--- config.mk ---
export PLATFORM = ihp-sg13g2
export DESIGN_NAME = seat_request_ctrl
export DESIGN_NICKNAME = d
export VERILOG_FILES = /design/src/rtl/seat_req_pkg.sv /design/src/rtl/seat_req_timeout.sv /design/src/rtl/seat_request_ctrl.sv
export SDC_FILE = /design/constraint.sdc
export NUM_CORES = 1
export LEC_CHECK = 0
export BUFFER_PORTS_ARGS = -buffer_cell sg13g2_buf_2
export CAP_MARGIN = 20
export CORE_ASPECT_RATIO = 0.6
export CORE_MARGIN = 25
export CORE_UTILIZATION = 50
export CTS_CLUSTER_SIZE = 4
export DETAILED_ROUTE_END_ITERATION = 8
export PLACE_DENSITY = 0.81
export SYNTH_ARGS = -nofsm -noshare
export SYNTH_HDL_FRONTEND = slang
export SYNTH_SLANG_ARGS = --single-unit
--- constraint.sdc ---
create_clock -name clk -period 1.8 [get_ports clk]
set_clock_uncertainty 0.05 [all_clocks]
set_input_delay 0 -clock clk [delete_from_list [all_inputs] [get_ports clk]]
set_output_delay 0 -clock clk [all_outputs]
set_load 0.02 [all_outputs]
--- src/rtl/seat_req_pkg.sv ---
// Shared definitions for the seat request front-end: FSM states,
// Seat_State encodings, keypad command codes and error codes.
package seat_req_pkg;

  typedef enum logic [2:0] {
    IDLE      = 3'd0,
    CARD      = 3'd1,
    SEAT_TENS = 3'd2,
    SEAT_ONES = 3'd3,
    CMD       = 3'd4,
    ISSUE     = 3'd5
  } state_t;

  localparam logic [1:0] SS_LEAVE = 2'b00;
  localparam logic [1:0] SS_SIT   = 2'b01;
  localparam logic [1:0] SS_AWAY  = 2'b10;

  localparam logic [3:0] KEY_SIT    = 4'hA;
  localparam logic [3:0] KEY_AWAY   = 4'hB;
  localparam logic [3:0] KEY_LEAVE  = 4'hC;
  localparam logic [3:0] KEY_CANCEL = 4'hF;

  localparam logic [2:0] ERR_NONE    = 3'd0;
  localparam logic [2:0] ERR_SEQ     = 3'd1;
  localparam logic [2:0] ERR_KEY     = 3'd2;
  localparam logic [2:0] ERR_RANGE   = 3'd3;
  localparam logic [2:0] ERR_TIMEOUT = 3'd4;
  localparam logic [2:0] ERR_ZERO_ID = 3'd5;

  function automatic logic is_digit(input logic [3:0] k);
    return (k <= 4'd9);
  endfunction

  function automatic logic is_cmd_key(input logic [3:0] k);
    return (k == KEY_SIT) || (k == KEY_AWAY) || (k == KEY_LEAVE);
  endfunction

endpackage

--- src/rtl/seat_req_timeout.sv ---
// Saturating idle-cycle counter for the seat request sequencer.
//   clk, rst_n : clock and asynchronous active-low reset
//   clr        : force the count back to zero (wins over en)
//   en         : count one per cycle while high, saturating at LIMIT
//   expire     : high in the cycle whose edge brings the count to LIMIT
module seat_req_timeout #(
  parameter int unsigned LIMIT = 999
) (
  input  logic clk,
  input  logic rst_n,
  input  logic clr,
  input  logic en,
  output logic expire
);

  localparam int unsigned W = (LIMIT > 1) ? $clog2(LIMIT + 1) : 1;

  logic [W-1:0] count;

  always_ff @(posedge clk or negedge rst_n) begin
    if (!rst_n) begin
      count <= '0;
    end else if (clr) begin
      count <= '0;
    end else if (en && (count != W'(LIMIT))) begin
      count <= count + W'(1);
    end
  end

  // Announced one cycle early so the owner's registered err lands on the
  // same edge that the count reaches LIMIT.
  assign expire = en && !clr && (count == W'(LIMIT - 1));

endmodule

--- src/rtl/seat_request_ctrl.sv ---
// Seat request sequencer in front of SchoolSeatingSystem. Collects a
// 4-byte student ID from the card reader and a keypad entry (two seat
// digits, then a command key), validates it and issues one write.
//   clk, rst_n          : clock, asynchronous active-low reset
//   byte_valid/byte_data: card byte strobe, ID bytes MSB first
//   key_valid/key_code  : keypad strobe; 0-9, A sit, B away, C leave, F cancel
//   Student_No/Seat_No/Seat_State : last issued request, held between writes
//   write               : one-cycle request strobe
//   busy                : request in progress (state not IDLE)
//   err/err_code        : one-cycle error strobe, code held until next error
//
// state     | meaning
// IDLE      | waiting for the first card byte; keys ignored
// CARD      | collecting ID bytes 2..4
// SEAT_TENS | waiting for the seat tens digit
// SEAT_ONES | waiting for the seat ones digit
// CMD       | waiting for sit / away / leave
// ISSUE     | write cycle; inputs ignored
module seat_request_ctrl
  import seat_req_pkg::*;
#(
  parameter int unsigned NUM_SEATS   = 24,
  parameter int unsigned TIMEOUT_CYC = 1000
) (
  input  logic        clk,
  input  logic        rst_n,
  input  logic        byte_valid,
  input  logic [7:0]  byte_data,
  input  logic        key_valid,
  input  logic [3:0]  key_code,
  output logic [31:0] Student_No,
  output logic [4:0]  Seat_No,
  output logic [1:0]  Seat_State,
  output logic        write,
  output logic        busy,
  output logic        err,
  output logic [2:0]  err_code
);

  state_t      state, state_nxt;
  logic [31:0] sh_id;
  logic [1:0]  sh_cnt;
  logic [3:0]  sh_tens;
  logic [4:0]  sh_seat;

  logic        cancel;
  logic        expire;
  logic [6:0]  seat_calc;
  logic [1:0]  ss_key;
  logic        err_d;
  logic [2:0]  err_code_d;
  logic        ld_byte, ld_tens, ld_seat;

  assign cancel    = key_valid && (key_code == KEY_CANCEL);
  assign seat_calc = 7'(sh_tens) * 7'd10 + 7'(key_code);

  always_comb begin
    ss_key = SS_LEAVE;
    case (key_code)
      KEY_SIT:  ss_key = SS_SIT;
      KEY_AWAY: ss_key = SS_AWAY;
      default:  ss_key = SS_LEAVE;
    endcase
  end

  seat_req_timeout #(
    .LIMIT(TIMEOUT_CYC - 1)
  ) u_timeout (
    .clk   (clk),
    .rst_n (rst_n),
    .clr   ((state == IDLE) || byte_valid || key_valid),
    .en    (state != IDLE),
    .expire(expire)
  );

  always_ff @(posedge clk or negedge rst_n) begin
    if (!rst_n) state <= IDLE;
    else        state <= state_nxt;
  end

  // Priority inside a request: cancel, then any strobe, then timeout.
  always_comb begin
    state_nxt  = state;
    err_d      = 1'b0;
    err_code_d = ERR_NONE;
    case (state)
      IDLE: begin
        if (byte_valid) state_nxt = CARD;
      end
      CARD: begin
        if (cancel) begin
          state_nxt = IDLE;
        end else if (key_valid) begin
          state_nxt = IDLE; err_d = 1'b1; err_code_d = ERR_SEQ;
        end else if (byte_valid) begin
          if (sh_cnt == 2'd3) begin
            if ({sh_id[31:8], byte_data} == 32'h0) begin
              state_nxt = IDLE; err_d = 1'b1; err_code_d = ERR_ZERO_ID;
            end else begin
              state_nxt = SEAT_TENS;
            end
          end
        end else if (expire) begin
          state_nxt = IDLE; err_d = 1'b1; err_code_d = ERR_TIMEOUT;
        end
      end
      SEAT_TENS, SEAT_ONES, CMD: begin
        if (cancel) begin
          state_nxt = IDLE;
        end else if (byte_valid) begin
          state_nxt = IDLE; err_d = 1'b1; err_code_d = ERR_SEQ;
        end else if (key_valid) begin
          if (state == SEAT_TENS) begin
            if (is_digit(key_code)) state_nxt = SEAT_ONES;
            else begin state_nxt = IDLE; err_d = 1'b1; err_code_d = ERR_KEY; end
          end else if (state == SEAT_ONES) begin
            if (!is_digit(key_code)) begin
              state_nxt = IDLE; err_d = 1'b1; err_code_d = ERR_KEY;
            end else if (seat_calc >= 7'(NUM_SEATS)) begin
              state_nxt = IDLE; err_d = 1'b1; err_code_d = ERR_RANGE;
            end else begin
              state_nxt = CMD;
            end
          end else begin
            if (is_cmd_key(key_code)) state_nxt = ISSUE;
            else begin state_nxt = IDLE; err_d = 1'b1; err_code_d = ERR_KEY; end
          end
        end else if (expire) begin
          state_nxt = IDLE; err_d = 1'b1; err_code_d = ERR_TIMEOUT;
        end
      end
      ISSUE:   state_nxt = IDLE;
      default: state_nxt = IDLE;
    endcase
  end

  always_comb begin
    ld_byte = byte_valid && (((state == IDLE) && (state_nxt == CARD)) ||
                             ((state == CARD) && (state_nxt != IDLE)));
    ld_tens = (state == SEAT_TENS) && (state_nxt == SEAT_ONES);
    ld_seat = (state == SEAT_ONES) && (state_nxt == CMD);
  end

  always_ff @(posedge clk or negedge rst_n) begin
    if (!rst_n) begin
      sh_id   <= '0;
      sh_cnt  <= '0;
      sh_tens <= '0;
      sh_seat <= '0;
    end else begin
      if (ld_byte) begin
        if (state == IDLE) begin
          sh_id  <= {byte_data, 24'h0};
          sh_cnt <= 2'd1;
        end else begin
          case (sh_cnt)
            2'd1:    sh_id[23:16] <= byte_data;
            2'd2:    sh_id[15:8]  <= byte_data;
            default: sh_id[7:0]   <= byte_data;
          endcase
          sh_cnt <= sh_cnt + 2'd1;
        end
      end
      if (ld_tens) sh_tens <= key_code;
      if (ld_seat) sh_seat <= seat_calc[4:0];
    end
  end

  // The command key is the last piece of the request, so it feeds
  // Seat_State directly on the edge that enters ISSUE.
  always_ff @(posedge clk or negedge rst_n) begin
    if (!rst_n) begin
      Student_No <= '0;
      Seat_No    <= '0;
      Seat_State <= SS_LEAVE;
      write      <= 1'b0;
      busy       <= 1'b0;
      err        <= 1'b0;
      err_code   <= ERR_NONE;
    end else begin
      write <= (state_nxt == ISSUE);
      busy  <= (state_nxt != IDLE);
      err   <= err_d;
      if (err_d) err_code <= err_code_d;
      if (state_nxt == ISSUE) begin
        Student_No <= sh_id;
        Seat_No    <= sh_seat;
        Seat_State <= ss_key;
      end
    end
  end

endmodule

; ---- Word-level counts from Yosys, hierarchy flattened
; Cells that the tools add are included.
[totals]
reg_bits = 101
out_inout_bits = 45
[op_classes]
n_eq_ne = 18
muxes = 57
n_mul = 1
addsub = 3
reduce_logical = 28
n_lt_le_gt_ge = 2
[ops]
columns = op, n
row1 = $mux W3, 25
row2 = $logic_not A32 Y1, 1
row3 = $mux W24, 1
row4 = $mux W8, 3
row5 = $mux W10, 2
row6 = $eq A4 B4 Y1 const B, 4
row7 = $mux W1, 15
row8 = $mux W2, 7
row9 = $add A10 B1 Y10 const B, 1
row10 = $eq A10 B10 Y1 const B, 1
row11 = $ne A10 B10 Y1 const B, 1
row12 = $eq A3 B2 Y1 const B, 3
row13 = $eq A3 B3 Y1 const B, 3
row14 = $logic_and A1 B1 Y1, 9
row15 = $pmux W3 S3, 1
row16 = $reduce_and A2 Y1, 4
row17 = $add A7 B4 Y7, 1
row18 = $ge A7 B5 Y1 const B, 1
row19 = $eq A3 B1 Y1 const B, 2
row20 = $mul A4 B3 Y6 const B, 1
row21 = $pmux W3 S2, 1
row22 = $reduce_bool A2 Y1, 3
row23 = $reduce_bool A3 Y1, 2
row24 = $logic_or A1 B1 Y1, 5
row25 = other kinds (11), 12

; ---- Longest topological paths before layout
; Gate-level depths: netlist (run 1).
[depth]
depth_word = 16
mapped_depth = 10
depth_no_buf = 7

; ---- Hierarchy
; From an unflattened synthesis (run 1), not the netlist that was laid out.
[unflattened]
hier_cells = 485
area_unflattened_um2 = 9294.4
[by_module_without_submodules]
columns = mod, cells_each, area_per_inst_um2, n_inst, seq_area_each_um2
row1 = seat_request_ctrl, 420, 8249.3, 1, 4458.0
row2 = seat_req_timeout, 65, 1045.1, 1, 489.9

; ---- Worst setup path before layout (run 1)
; OpenSTA, ideal clock, no wires.
[synth_timing]
kind = flip-flop to flip-flop
start = register u_timeout.count[7]
end = register sh_id[0]
period_less_slack_ns = 1.477
slack_ns = 0.323
arrival_time_ns = 1.308
setup_time_ns = 0.119
required_ns = 1.631
stages_incl_launch_ff = 10
path_cell_list = dfrbpq_1 -> nand4_1 -> nor4_2 -> and2_2 -> nor2_2 -> a221oi_1 -> buf_2 -> nor2_2 -> buf_8 -> mux2_1
[synth_between]
elab_chain_cells = 12
elab_cells_between_ends = 17
[synth_lines]
columns = item, line_no
row1 = start: declaration, seat_req_timeout.sv:18  ; logic [W-1:0] count;
row2 = start signal: assignment, seat_req_timeout.sv:26  ; count <= count + W'(1);
row3 = $eq A10 B10 Y1 *, seat_req_timeout.sv:32  ; assign expire = en && !clr && (count == W'(LIMIT - 1));
row4 = $logic_and A1 B1 Y1 *, seat_req_timeout.sv:32
row5 = $mux W3 *, "seat_request_ctrl.sv:103, seat_request_ctrl.sv:128"
row6 = $mux W3 (on tied branches), "seat_request_ctrl.sv:112, seat_request_ctrl.sv:95"
row7 = $mux W3 (on tied branches), "seat_request_ctrl.sv:110, seat_request_ctrl.sv:93"
row8 = $mux W3 (on tied branches), "seat_request_ctrl.sv:108, seat_request_ctrl.sv:91"
row9 = $pmux W3 S3 *, seat_request_ctrl.sv:86  ; case (state)
row10 = $eq A3 B1 Y1 / $reduce_bool A3 Y1 (equally long branches), "seat_request_ctrl.sv:138, seat_request_ctrl.sv:139"
row11 = $logic_and A1 B1 Y1 (on tied branches), "seat_request_ctrl.sv:138, seat_request_ctrl.sv:139"
row12 = $logic_or A1 B1 Y1 *, seat_request_ctrl.sv:138  ; ld_byte = byte_valid && (((state == IDLE) && (state_nxt == CARD)) ||
row13 = $logic_and A1 B1 Y1 *, seat_request_ctrl.sv:138
row14 = $reduce_and A2 Y1 (no source line) *, -
row15 = end signal: assignment, seat_request_ctrl.sv:153  ; sh_id <= {byte_data, 24'h0};
row16 = end signal: assignment, seat_request_ctrl.sv:159  ; default: sh_id[7:0] <= byte_data;
row17 = end: declaration, seat_request_ctrl.sv:41  ; logic [31:0] sh_id;
; Every way passes the cells marked *; elsewhere a longest branch is shown, timed or not.
; A chain may end at the register's enable or synchronous reset.

; ---- Worst setup path after layout (run 1)
[layout_timing]
start = register state[1]
end = register sh_id[12]
[layout_between]
elab_chain_cells = 16
elab_cells_between_ends = 33
[layout_lines]
columns = item, line_no
row1 = start: declaration, seat_request_ctrl.sv:40  ; state_t state, state_nxt;
row2 = start signal: assignment, seat_request_ctrl.sv:78  ; else state <= state_nxt;
row3 = $logic_not A3 Y1, -
row4 = $logic_or A1 B1 Y1 (2 in a row), seat_request_ctrl.sv:71  ; .clr ((state == IDLE) || byte_valid || key_valid),
row5 = $logic_not A1 Y1, seat_req_timeout.sv:32
row6 = $logic_and A1 B1 Y1 (2 in a row), seat_req_timeout.sv:32
row7 = $mux W3, "seat_request_ctrl.sv:103, seat_request_ctrl.sv:128"
row8 = $mux W3 (on tied branches), "seat_request_ctrl.sv:112, seat_request_ctrl.sv:95"
row9 = $mux W3 (on tied branches), "seat_request_ctrl.sv:110, seat_request_ctrl.sv:93"
row10 = $mux W3 (on tied branches), "seat_request_ctrl.sv:108, seat_request_ctrl.sv:91"
row11 = $pmux W3 S3, seat_request_ctrl.sv:86
row12 = $eq A3 B1 Y1 / $reduce_bool A3 Y1 (equally long branches), "seat_request_ctrl.sv:138, seat_request_ctrl.sv:139"
row13 = $logic_and A1 B1 Y1 (on tied branches), "seat_request_ctrl.sv:138, seat_request_ctrl.sv:139"
row14 = $logic_or A1 B1 Y1, seat_request_ctrl.sv:138
row15 = $logic_and A1 B1 Y1, seat_request_ctrl.sv:138
row16 = $reduce_and A2 Y1 (no source line), -
row17 = end signal: assignment, seat_request_ctrl.sv:153
row18 = end signal: assignment, seat_request_ctrl.sv:158  ; 2'd2: sh_id[15:8] <= byte_data;
; Several ways; a longest one is shown, not always the timed one.

==> results.md, run 1 <==
- Status: complete, but fails checks
- Failing checks: max-fanout violations
- Die width: between 200 and 250 um
- Final setup fails: 0
- Hpwl dp: between 10 and 15 mm
- CP bufs+invs: 2
- IO buf count: 60
- Pleak: 467.7 nW
- Slew headroom: 83.57%
- Overflow after GRT: 0
- XOR/XNOR Fraction of Synth Area: 2.884%
- R2R Path Start: state[1]
- First-pass GRT wire length: 25.52 mm
- CP endpoint kind: register
- Total negative setup slack: 0 ps
- Cells after DPL: 472
- Longest Clk Path Bufs: 2
- Req. time, crit path: 1920 ps
- Post-Place Cell Area: 0.009139 sq mm
- Design area: a little over 0.01 sq mm
- PD cells: 662.5 mW/mm^2
- GRT Total Usage: 6.717%
- WL final: 16.53 mm
- Net Sw Frac: between 20% and 30%
- Crit-path cells: nor2b_2, nor2b_2, a21oi_1, a221oi_1, a221oi_1, buf_2, nor2_2, buf_8, mux2_1
- Initial antenna violation count: 0
- Compound-Gate Fraction of Synth Area: 4.856%
- Post-layout net count: between 500 and 600
- Post-Synthesis Cells: 397
- Num tapcells: 0
- Hold Startpoint: key_valid
- Clock root buffer: buf_8
- Critical Path Stages: 9
- Crit-path max FO: 8
- Row cnt: 26
- Sequential element share of the synthesized area: between 50 and 60%
- Post-route minimum period: 1693 ps
- Vias in the first global route: 3605
- Diodes inserted: 0
- Starting DRC count in detailed routing: 237
- WHS Path Cells: 5
- Cell area after synthesis: 0.008555 sq mm
- Synthesized area per cell: 21.55 sq um
- Fmax: ~590 MHz
- Clock sink total: 101
- CP arrival: around 1800 ps
- R2R setup slack: 110 ps
- Cell variety after synth: 34
- Seq cells post-synth: 101
- Max-cap violation count: 0
- TritonCTS Buffers: 17
- Worst-margin pin slew: 412.0 ps
- Slew Viols, Final: 0
- Max-fanout violation count: 1
- Drt pass-1 iters: 4
- Initial Util: 51.81%
- Commonest non-fill, non-tap cell in the layout: dfrbpq_1
- Clock latency at the later pin of the worst-skew pair: 300 ps
- Hold/Removal Path Class: input port to register
- Top FF cell, synth: dfrbpq_1
- Hold Vio Cnt, Final: 0
- RR Endpoint: sh_id[12]
- Simple-gate area share of the yosys netlist: 13.38%
- I/O pin cnt: 61
- Routability congestion estimate: between 0.4 and 0.5
- Clk pwr share: 29.4%
- Area growth syn-to-layout: 21.51%
- Power share of the combinational group: roughly 15%
- Largest family of logic cells by synthesized area: multiplexers
- Switching Power: 1.427 mW
- Via count: 3448
- Worst-path clk slew: 30 ps
- Core area: 0.01651 sq mm
- DR DRC count: 0
- Crit path kind: register to register
- Final Cycle Share: 94.04%
- R2R depth: 9
- CTS tree: done
- Non-filler cells, final: 531
- Crit path max-delay family: simple AND/OR/NAND/NOR gates
- Share of cells above drive strength 1: between 15 and 20%
- Synth warn: 1
- Die height: about 150 um
- Mux contribution to synthesized area: 17.18%
- Worst hold path endpoint: err_code[2]
- Routed len/inst: 31.12 um
- Sequential share of power: 55.7%
- Hold_ws: slightly above 40 ps
- Final Power: 6.886 mW
- Pin count of the biggest net entering global routing: 17
- H-tree levels: 4
- Type of origin of the critical path: register
- P_int: 5.459 mW
- CP peak stage delay: 270 ps
- ANT nets after route: 0
- Peak VDD IR: between 9 and 10 mV
- Critical-path top delay cell: dfrbpq_1
- Area of the die: around 0.033 sq mm
- Synthesized Nets: 413
- Drt via density: 6.493
- Commonest non-fill, non-tap cells in the layout: dfrbpq_1 (98), mux2_1 (81), buf_2 (66), buf_1 (45), nor2_1 (23)
[Yosys cell counts (3+ instances only)]
cell / number / share of area [%]
nand4_1: 5 / 0.64
and2_1: 11 / 1.2
nor3_1: 9 / 0.95
a21oi_1: 10 / 1.1
nand2_1: 14 / 1.2
xor2_1: 5 / 0.85
or2_1: 4 / 0.42
inv_1: 11 / 0.70
nor2_2: 4 / 0.51
nand3_1: 8 / 0.85
a21o_1: 7 / 1.0
a22oi_1: 3 / 0.38
mux2_1: 81 / 17
dfrbpq_1: 101 / 58
o21ai_1: 16 / 1.7
nor4_1: 11 / 1.4
xnor2_1: 12 / 2.0
nor2b_1: 16 / 1.7
nor2_1: 24 / 2.0
buf_8: 4 / 1.1
buf_2: 9 / 0.95
a221oi_1: 3 / 0.51
buf_1: 9 / 0.76
nand2b_1: 6 / 0.64
[routing by layer]
layer | wire (um) | global-route usage [%] | vias to the layer above
Metal1 | - | - | 1723
Metal2 | 8169 | 15.37 | 1626
Metal3 | 7914 | 11.69 | 97
Metal4 | 437 | 0.1702 | 2
Metal5 | 4 | 0 | -
[through the flow]
stage | util, % | setup WS, ps
detailed placement | 55.35 | -20.24
CTS | 62.07 | 72.03
floorplan | - | 323.4
global route | 62.96 | -9.786
global placement | 55.35 | 110.2
finish | 62.96 | 107.3
[sequential cells by signal, indices dropped and copies added (netlist names)]
register         cells
sh_seat              5
u_timeout.count     10
sh_cnt               2
Seat_No              5
err_code             3
sh_tens              4
write                1
sh_id               32
Student_No          32
Seat_State           2
busy                 1
err                  1
state                3
[power by group through the flow]
stage          Sequential (mW)  Combinational [mW]  Clock, mW
2_1_floorplan             3.74               0.770          0
3_3_place_gp              3.83               0.891          0
3_5_place_dp              3.84               0.941          0
4_1_cts                   3.81                1.00       2.04
5_1_grt                   3.87                1.13       2.13
6_report                  3.83                1.03       2.02
[cells by family (layout without fill, tap and decap cells)]
logic type / Yosys count / count (layout)
AO/OA/AOI/OAI: 40 / 40
AND/OR/NAND/NOR: 123 / 123
buffers and inverters: 35 / 169
multiplexers: 81 / 81
flip-flops: 101 / 101
XOR/XNOR: 17 / 17
[final cells by class]
| cell class | count | area (sq um) |
|---|---|---|
| fill | 756 | 6116 |
| sequential | 101 | 4953 |
| inverter | 11 | 59.88 |
| multi-input combinational | 261 | 3309 |
| clock inverter | 11 | 59.88 |
| timing repair buffer | 130 | 1263 |
| clock buffer | 17 | 749.3 |
[worst max path at each step]
stage	start	endpoint	slack [ps]
floorplan	u_timeout.count[7]	sh_id[0]	320
global placement	sh_id[31]	sh_id[6]	110
detailed placement	state[1]	sh_id[6]	-20
CTS	state[1]	sh_id[12]	70
global route	u_timeout.count[8]	u_timeout.count[3]	-10
finish	state[1]	sh_id[12]	110
[worst register-to-register path: stages, from the launching register on]
cell and delay, ps:
dfrbpq_1 270, nor2b_2 190, nor2b_2 150, a21oi_1 120, a221oi_1 140, a221oi_1 140
buf_2 150, nor2_2 80, buf_8 110, mux2_1 170
[timing repair]
item / in CTS / in global routing
setup endpoints to repair: 24 / 37
hold buffers: 14 / 0
hold endpoints to repair: 27 / 0
setup buffers: 3 / 14
resized for setup: 0 / 10
pin swaps: 3 / 3
No activity file was read; power rests on OpenSTA's default activity.
==> run 2: changes to the inputs <==
--- a/config.mk
+++ b/config.mk
@@ -13,6 +13,7 @@
 export CTS_CLUSTER_SIZE = 4
 export DETAILED_ROUTE_END_ITERATION = 8
 export PLACE_DENSITY = 0.81
+export RECOVER_POWER = 25
 export SYNTH_ARGS = -nofsm -noshare
 export SYNTH_HDL_FRONTEND = slang
 export SYNTH_SLANG_ARGS = --single-unit
==> results.md, run 2 (synthesis results as in run 1) <==
- Clock latency at the later pin of the worst-skew pair: 300 ps (about the same)
- Post-Place Cell Area: 0.009139 sq mm (unchanged)
- Crit-path max FO: 7 (-1)
- CP peak stage delay: 260 ps (about the same)
- Metal2 WL: 8.048 mm (-1.5%)
- Metal4 WL: 511 um (+17%)
- Biggest regs: Student_No (32), sh_id (32), u_timeout.count (10)
- Commonest non-fill, non-tap cells in the layout: dfrbpq_1 (98), buf_1 (87), mux2_1 (81), buf_2 (24), nor2_1 (23)
- Final setup fails: 0 (unchanged)
- Clock sink total: 101 (unchanged)
- Total negative setup slack: 0 ps (unchanged)
- Worst-margin pin slew: 399.1 ps (-12.96 ps)
- Max-cap violation count: 0 (unchanged)
- Pleak: 466.4 nW (-0.26%)
- Diodes inserted: 0 (unchanged)
- Row cnt: 26 (unchanged)
- Final Power: 6.876 mW (-0.15%)
- Commonest non-fill, non-tap cell in the layout: dfrbpq_1
- CTS tree: done
- Fin util: 62.49% (-0.46 points)
- CP endpoint kind: register
- Failing checks: max-fanout violations
- PD cells: 666.3 mW/mm^2 (+0.58%)
- Initial antenna violation count: 0 (unchanged)
- Longest Clk Path Bufs: 2 (unchanged)
- Drt pass-1 iters: 5 (+1)
- Num tapcells: 0 (unchanged)
- First-pass GRT wire length: 25.52 mm (unchanged)
- Status: complete, but fails checks
- Hold_ws: 38.39 ps (-2.428 ps)
- Crit path kind: register to register
- Die width: 218.9 um (unchanged)
- Post-route minimum period: 1690 ps (-2.766 ps)
- Placement Setup Slack: -20.24 ps (unchanged)
- Reg area: 0.004953 sq mm (unchanged)
- Share of cells above drive strength 1: 12.05% (-7.9 points)
- Via count: 3460 (+0.35%)
- Critical-path top delay cell: dfrbpq_1
- Crit-path cells: nor2b_2, nor2b_2, a21oi_1, a221oi_1, a221oi_1, buf_2, nor2b_1, mux2_1
- Hpwl dp: 12.28 mm (unchanged)
- Final Worst Setup Slack: 110.0 ps (+2.766 ps)
- Post-layout net count: 538 (unchanged)
- Max-fanout violation count: 1 (unchanged)
- TritonCTS Buffers: 17 (unchanged)
- Clock root buffer: buf_8
- Core area: 0.01651 sq mm (unchanged)
- Overflow after GRT: 0 (unchanged)
- Drt via density: 6.516 (+0.35%)
- Area growth syn-to-layout: 20.62%
- WL final: 16.48 mm (-0.28%)
- Non-filler cells, final: 531 (unchanged)
- Die height: 151.3 um (unchanged)
- Routability congestion estimate: 0.4971 (unchanged)
- GRT Total Usage: 6.717% (unchanged)
- Slew Viols, Final: 0 (unchanged)
- Metal3 WL: 7.906 mm (-0.10%)
- Design area: 0.01032 sq mm (-0.73%)
- ANT nets after route: 0 (unchanged)
- Pin count of the biggest net entering global routing: 17 (unchanged)
- Type of origin of the critical path: register
- CP bufs+invs: 1 (-1)
- Hold Vio Cnt, Final: 0 (unchanged)
- IO buf count: 60 (unchanged)
- Final Cycle Share: 93.89% (-0.15 points)
- Max layer used: Metal5
- Initial Util: 51.81% (unchanged)
- Worst-path clk slew: 30 ps (about the same)
- Vias in the first global route: 3605 (unchanged)
- Slew headroom: 84.08% (+0.52 points)
- Peak VDD IR: 8.975 mV (-0.48%)
- DR DRC count: 0 (unchanged)
- Hold/Removal Path Class: input port to register
- Fmax: 591.7 MHz (+0.16%)
- Starting DRC count in detailed routing: 224 (-5.5%)
- Crit path max-delay family: simple AND/OR/NAND/NOR gates
- Cells after DPL: 472 (unchanged)
- Filler Cell Count: 777 (+2.8%)
- H-tree levels: 4 (unchanged)
- I/O pin cnt: 61 (unchanged)
- Routed len/inst: 31.03 um (-0.28%)
- Area occupied by multi-input gates: 0.003309 sq mm (unchanged)
- CP arrival: 1810 ps (about the same)
- Req. time, crit path: 1920 ps (about the same)
- Area of the die: 0.03312 sq mm (unchanged)
==> run 2: cell count changes in the layout (fill, tap and decap cells not counted) <==
cell and change:
buf_2 -42, buf_1 +42
==> run 2: final timing paths <==
kind | to | from | slack (ps) | depth (start not counted)
min reg2reg | Student_No[15] | Student_No[15] | 250 | 2
min in group asynchronous | Student_No[23] | rst_n | 300 | 2
max in group asynchronous | sh_id[26] | rst_n | 720 | 5
max | sh_cnt[1] | state[1] | 110 | 8
min | err_code[2] | key_valid | 40 | 5
max reg2reg | sh_cnt[1] | state[1] | 110 | 8
==> run 2: layout make-up <==
cell class                 count  share of cell area [%]
clock inverter                11                  0.5803
inverter                      11                  0.5803
sequential                   101                   48.00
multi-input combinational    261                   32.07
timing repair buffer         130                   11.50
clock buffer                  17                   7.262
==> run 2: where the power goes <==
group	switching, mW	total [mW]	internal [mW]
combinational	0.500	1.02	0.523
sequential	0.247	3.83	3.58
clock	0.674	2.02	1.35
==> run 2: what timing repair did <==
item,in CTS,in global routing
hold buffers,14,0
endpoints found under the hold margin,27,0
resized for setup,0,10
endpoints found under the setup margin,24,37
setup buffers,3,14
pin swaps,3,3
==> run 2: layer usage <==
metal | global-route usage, % | up-vias
Metal5 | 0 | -
Metal1 | - | 1723
Metal2 | 15.37 | 1614
Metal3 | 11.69 | 119
Metal4 | 0.1702 | 4
==> run 2: worst register-to-register path: cells and delay by family (launching register included) <==
family | cells | stage delay [ps]
AO/OA/AOI/OAI | 3 | 400
buffers and inverters | 1 | 150
flip-flops | 1 | 260
multiplexers | 1 | 210
AND/OR/NAND/NOR | 3 | 490
==> run 3: changes to the inputs <==
--- a/config.mk
+++ b/config.mk
@@ -9,10 +9,10 @@
 export CAP_MARGIN = 20
 export CORE_ASPECT_RATIO = 0.6
 export CORE_MARGIN = 25
-export CORE_UTILIZATION = 50
+export CORE_UTILIZATION = 40
 export CTS_CLUSTER_SIZE = 4
 export DETAILED_ROUTE_END_ITERATION = 8
-export PLACE_DENSITY = 0.81
+export PLACE_DENSITY = 0.69
 export RECOVER_POWER = 25
 export SYNTH_ARGS = -nofsm -noshare
 export SYNTH_HDL_FRONTEND = slang
==> results.md, run 3 (synthesis results as in run 1) <==
- Hold Vio Cnt, Final: 0 (unchanged)
- Pin count of the biggest net entering global routing: 17 (unchanged)
- Biggest regs: Student_No (32), sh_id (32), u_timeout.count (10)
- IO buf count: 60 (unchanged)
- Hpwl dp: 12.74 mm (+3.7%)
- Failing checks: max-fanout violations
- Routability congestion estimate: 0.4787 (-3.7%)
- Die height: 163.3 um (+7.9%)
- CP arrival: 1840 ps (+30 ps)
- Post-layout net count: 527 (-2.0%)
- H-tree levels: 4 (unchanged)
- Crit-path max FO: 8 (+1)
- Status: complete, but fails checks
- Design area: 0.01022 sq mm (-0.93%)
- Diodes inserted: 0 (unchanged)
- Commonest non-fill, non-tap cells in the layout: dfrbpq_1 (101), mux2_1 (81), buf_1 (67), buf_2 (35), nor2_1 (24)
- ANT nets after route: 0 (unchanged)
- Worst-path clk slew: 30 ps (about the same)
- Metal2 Usage GRT: 11.90% (-3.5 points)
- Crit path kind: register to register
- Core area: 0.02063 sq mm (+25%)
- Critical-path top delay cell: or4_1
- Clock latency at the later pin of the worst-skew pair: 300 ps (about the same)
- Overflow after GRT: 0 (unchanged)
- Max-fanout violation count: 1 (unchanged)
- Non-filler cells, final: 520 (-2.1%)
- Hold/Removal Path Class: input port to register
- Metal4 WL: 160 um (-69%)
- R2R depth: 9 (+1)
- First-pass GRT wire length: 24.91 mm (-2.4%)
- Initial Util: 41.48% (-10 points)
- Total negative setup slack: 0 ps (unchanged)
- WL final: 16.05 mm (-2.6%)
- Slew Viols, Final: 0 (unchanged)
- CP endpoint kind: register
- Metal3 WL: 8.469 mm (+7.1%)
- Die width: 238.8 um (+9.1%)
- Longest Clk Path Bufs: 2 (unchanged)
- Crit-path cells: or4_1, or4_1, nor4_2, nor2_2, a221oi_1, buf_2, nor2_2, buf_8, mux2_1
- Pleak: 729.3 nW (+56%)
- GRT Metal3 Usage: 10.63% (-1.1 points)
- Req. time, crit path: 1920 ps (about the same)
- Drt pass-1 iters: 4 (-1)
- Post-route minimum period: 1719 ps (+29.19 ps)
- PD cells: 669.3 mW/mm^2 (+0.45%)
- Initial antenna violation count: 0 (unchanged)
- Filler Cell Count: 1104 (+42%)
- Peak VDD IR: 6.205 mV (-31%)
- Area growth syn-to-layout: 19.49%
- RSZ-0062 raised after global routing: false
- I/O pin cnt: 61 (unchanged)
- Clock root buffer: buf_8
- Row cnt: 29 (+12%)
- Fmax: 581.7 MHz (-1.7%)
- CTS tree: done
- GRT Total Usage: 5.610% (-1.1 points)
- WHS Path Cells: 4 (-1)
- Most used routing layer: Metal2
- Area of the die: 0.03899 sq mm (+18%)
- Metal2 WL: 7.418 mm (-7.8%)
- Type of origin of the critical path: register
- Cells after DPL: 475 (+0.64%)
- Worst-margin pin slew: 376.7 ps (-22.32 ps)
- Final setup fails: 0 (unchanged)
- Vias in the first global route: 3617 (+0.33%)
- Routed len/inst: 30.86 um (-0.55%)
- TritonCTS Buffers: 17 (unchanged)
- Share of cells above drive strength 1: 13.08% (+1.0 points)
- Drt via density: 6.263 (-3.9%)
- DR DRC count: 0 (unchanged)
- Clock sink total: 101 (unchanged)
- Metal4 usage: 0% (-0.17 points)
- Via count: 3257 (-5.9%)
- Commonest non-fill, non-tap cell in the layout: dfrbpq_1
- CP peak stage delay: 230 ps (-30 ps)
- Max-cap violation count: 0 (unchanged)
- Final Cycle Share: 95.51% (+1.6 points)
- Num tapcells: 0 (unchanged)
- Slew headroom: 84.98% (+0.89 points)
- Post-Place Cell Area: 0.009146 sq mm (about the same)
- Starting DRC count in detailed routing: 119 (-47%)
==> run 3: path summary, 6_finish.rpt <==
check	from	endpoint	slack (ps)
max	sh_id[31]	sh_id[6]	80
min	key_valid	state[0]	70
max reg2reg	sh_id[31]	sh_id[6]	80
min reg2reg	Student_No[15]	Student_No[15]	230
max in group asynchronous	rst_n	Seat_State[1]	680
min in group asynchronous	rst_n	sh_id[13]	330
==> run 3: area by class of cell <==
type	instances	area [sq um]	share of cell area, %
clock buffer	17	749.3	7.331
inverter	11	59.88	0.5857
timing repair buffer	119	1103	10.79
sequential	101	4948	48.40
multi-input combinational	261	3302	32.30
clock inverter	11	59.88	0.5857
==> run 3: metal layers <==
metal	up-vias	part of all wire [%]
Metal1	1698	-
Metal2	1509	46
Metal3	50	53
Metal4	0	1.0
Metal5	-	0
==> run 3: timing repair <==
action,4_1_cts,5_1_grt
hold endpoints to repair,31,0
gates resized for setup,0,4
setup buffers,0,3
hold buffers,14,0
setup endpoints to repair,0,27
==> run 3: critical path: cells and delay by family, from the launching register on <==
family	cells	cell delay, ps
flip-flops	1	200
multiplexers	1	140
AO/OA/AOI/OAI	1	200
buffers and inverters	2	260
AND/OR/NAND/NOR	5	750
==> run 3: through the flow <==
| step | power [mW] | setup WS, ps | utilization (%) | hold slack (ps) |
|---|---|---|---|---|
| after floorplan | 4.507 | 323.4 | - | 47.01 |
| after global placement | 4.739 | 46.58 | 44.34 | 165.7 |
| after detailed placement | 4.779 | 36.86 | 44.34 | 166.6 |
| after CTS | 6.825 | 5.528 | 49.38 | 42.70 |
| after global routing | 7.106 | 15.12 | 49.56 | 61.86 |
| final | 6.842 | 80.84 | 49.56 | 69.74 |
==> run 3: where the power goes <==
part / total, mW / internal, mW / switching [mW]
sequential: 3.82 / 3.58 / 0.235
clock: 2.01 / 1.35 / 0.666
combinational: 1.01 / 0.522 / 0.488
total: 6.84 / 5.45 / 1.39
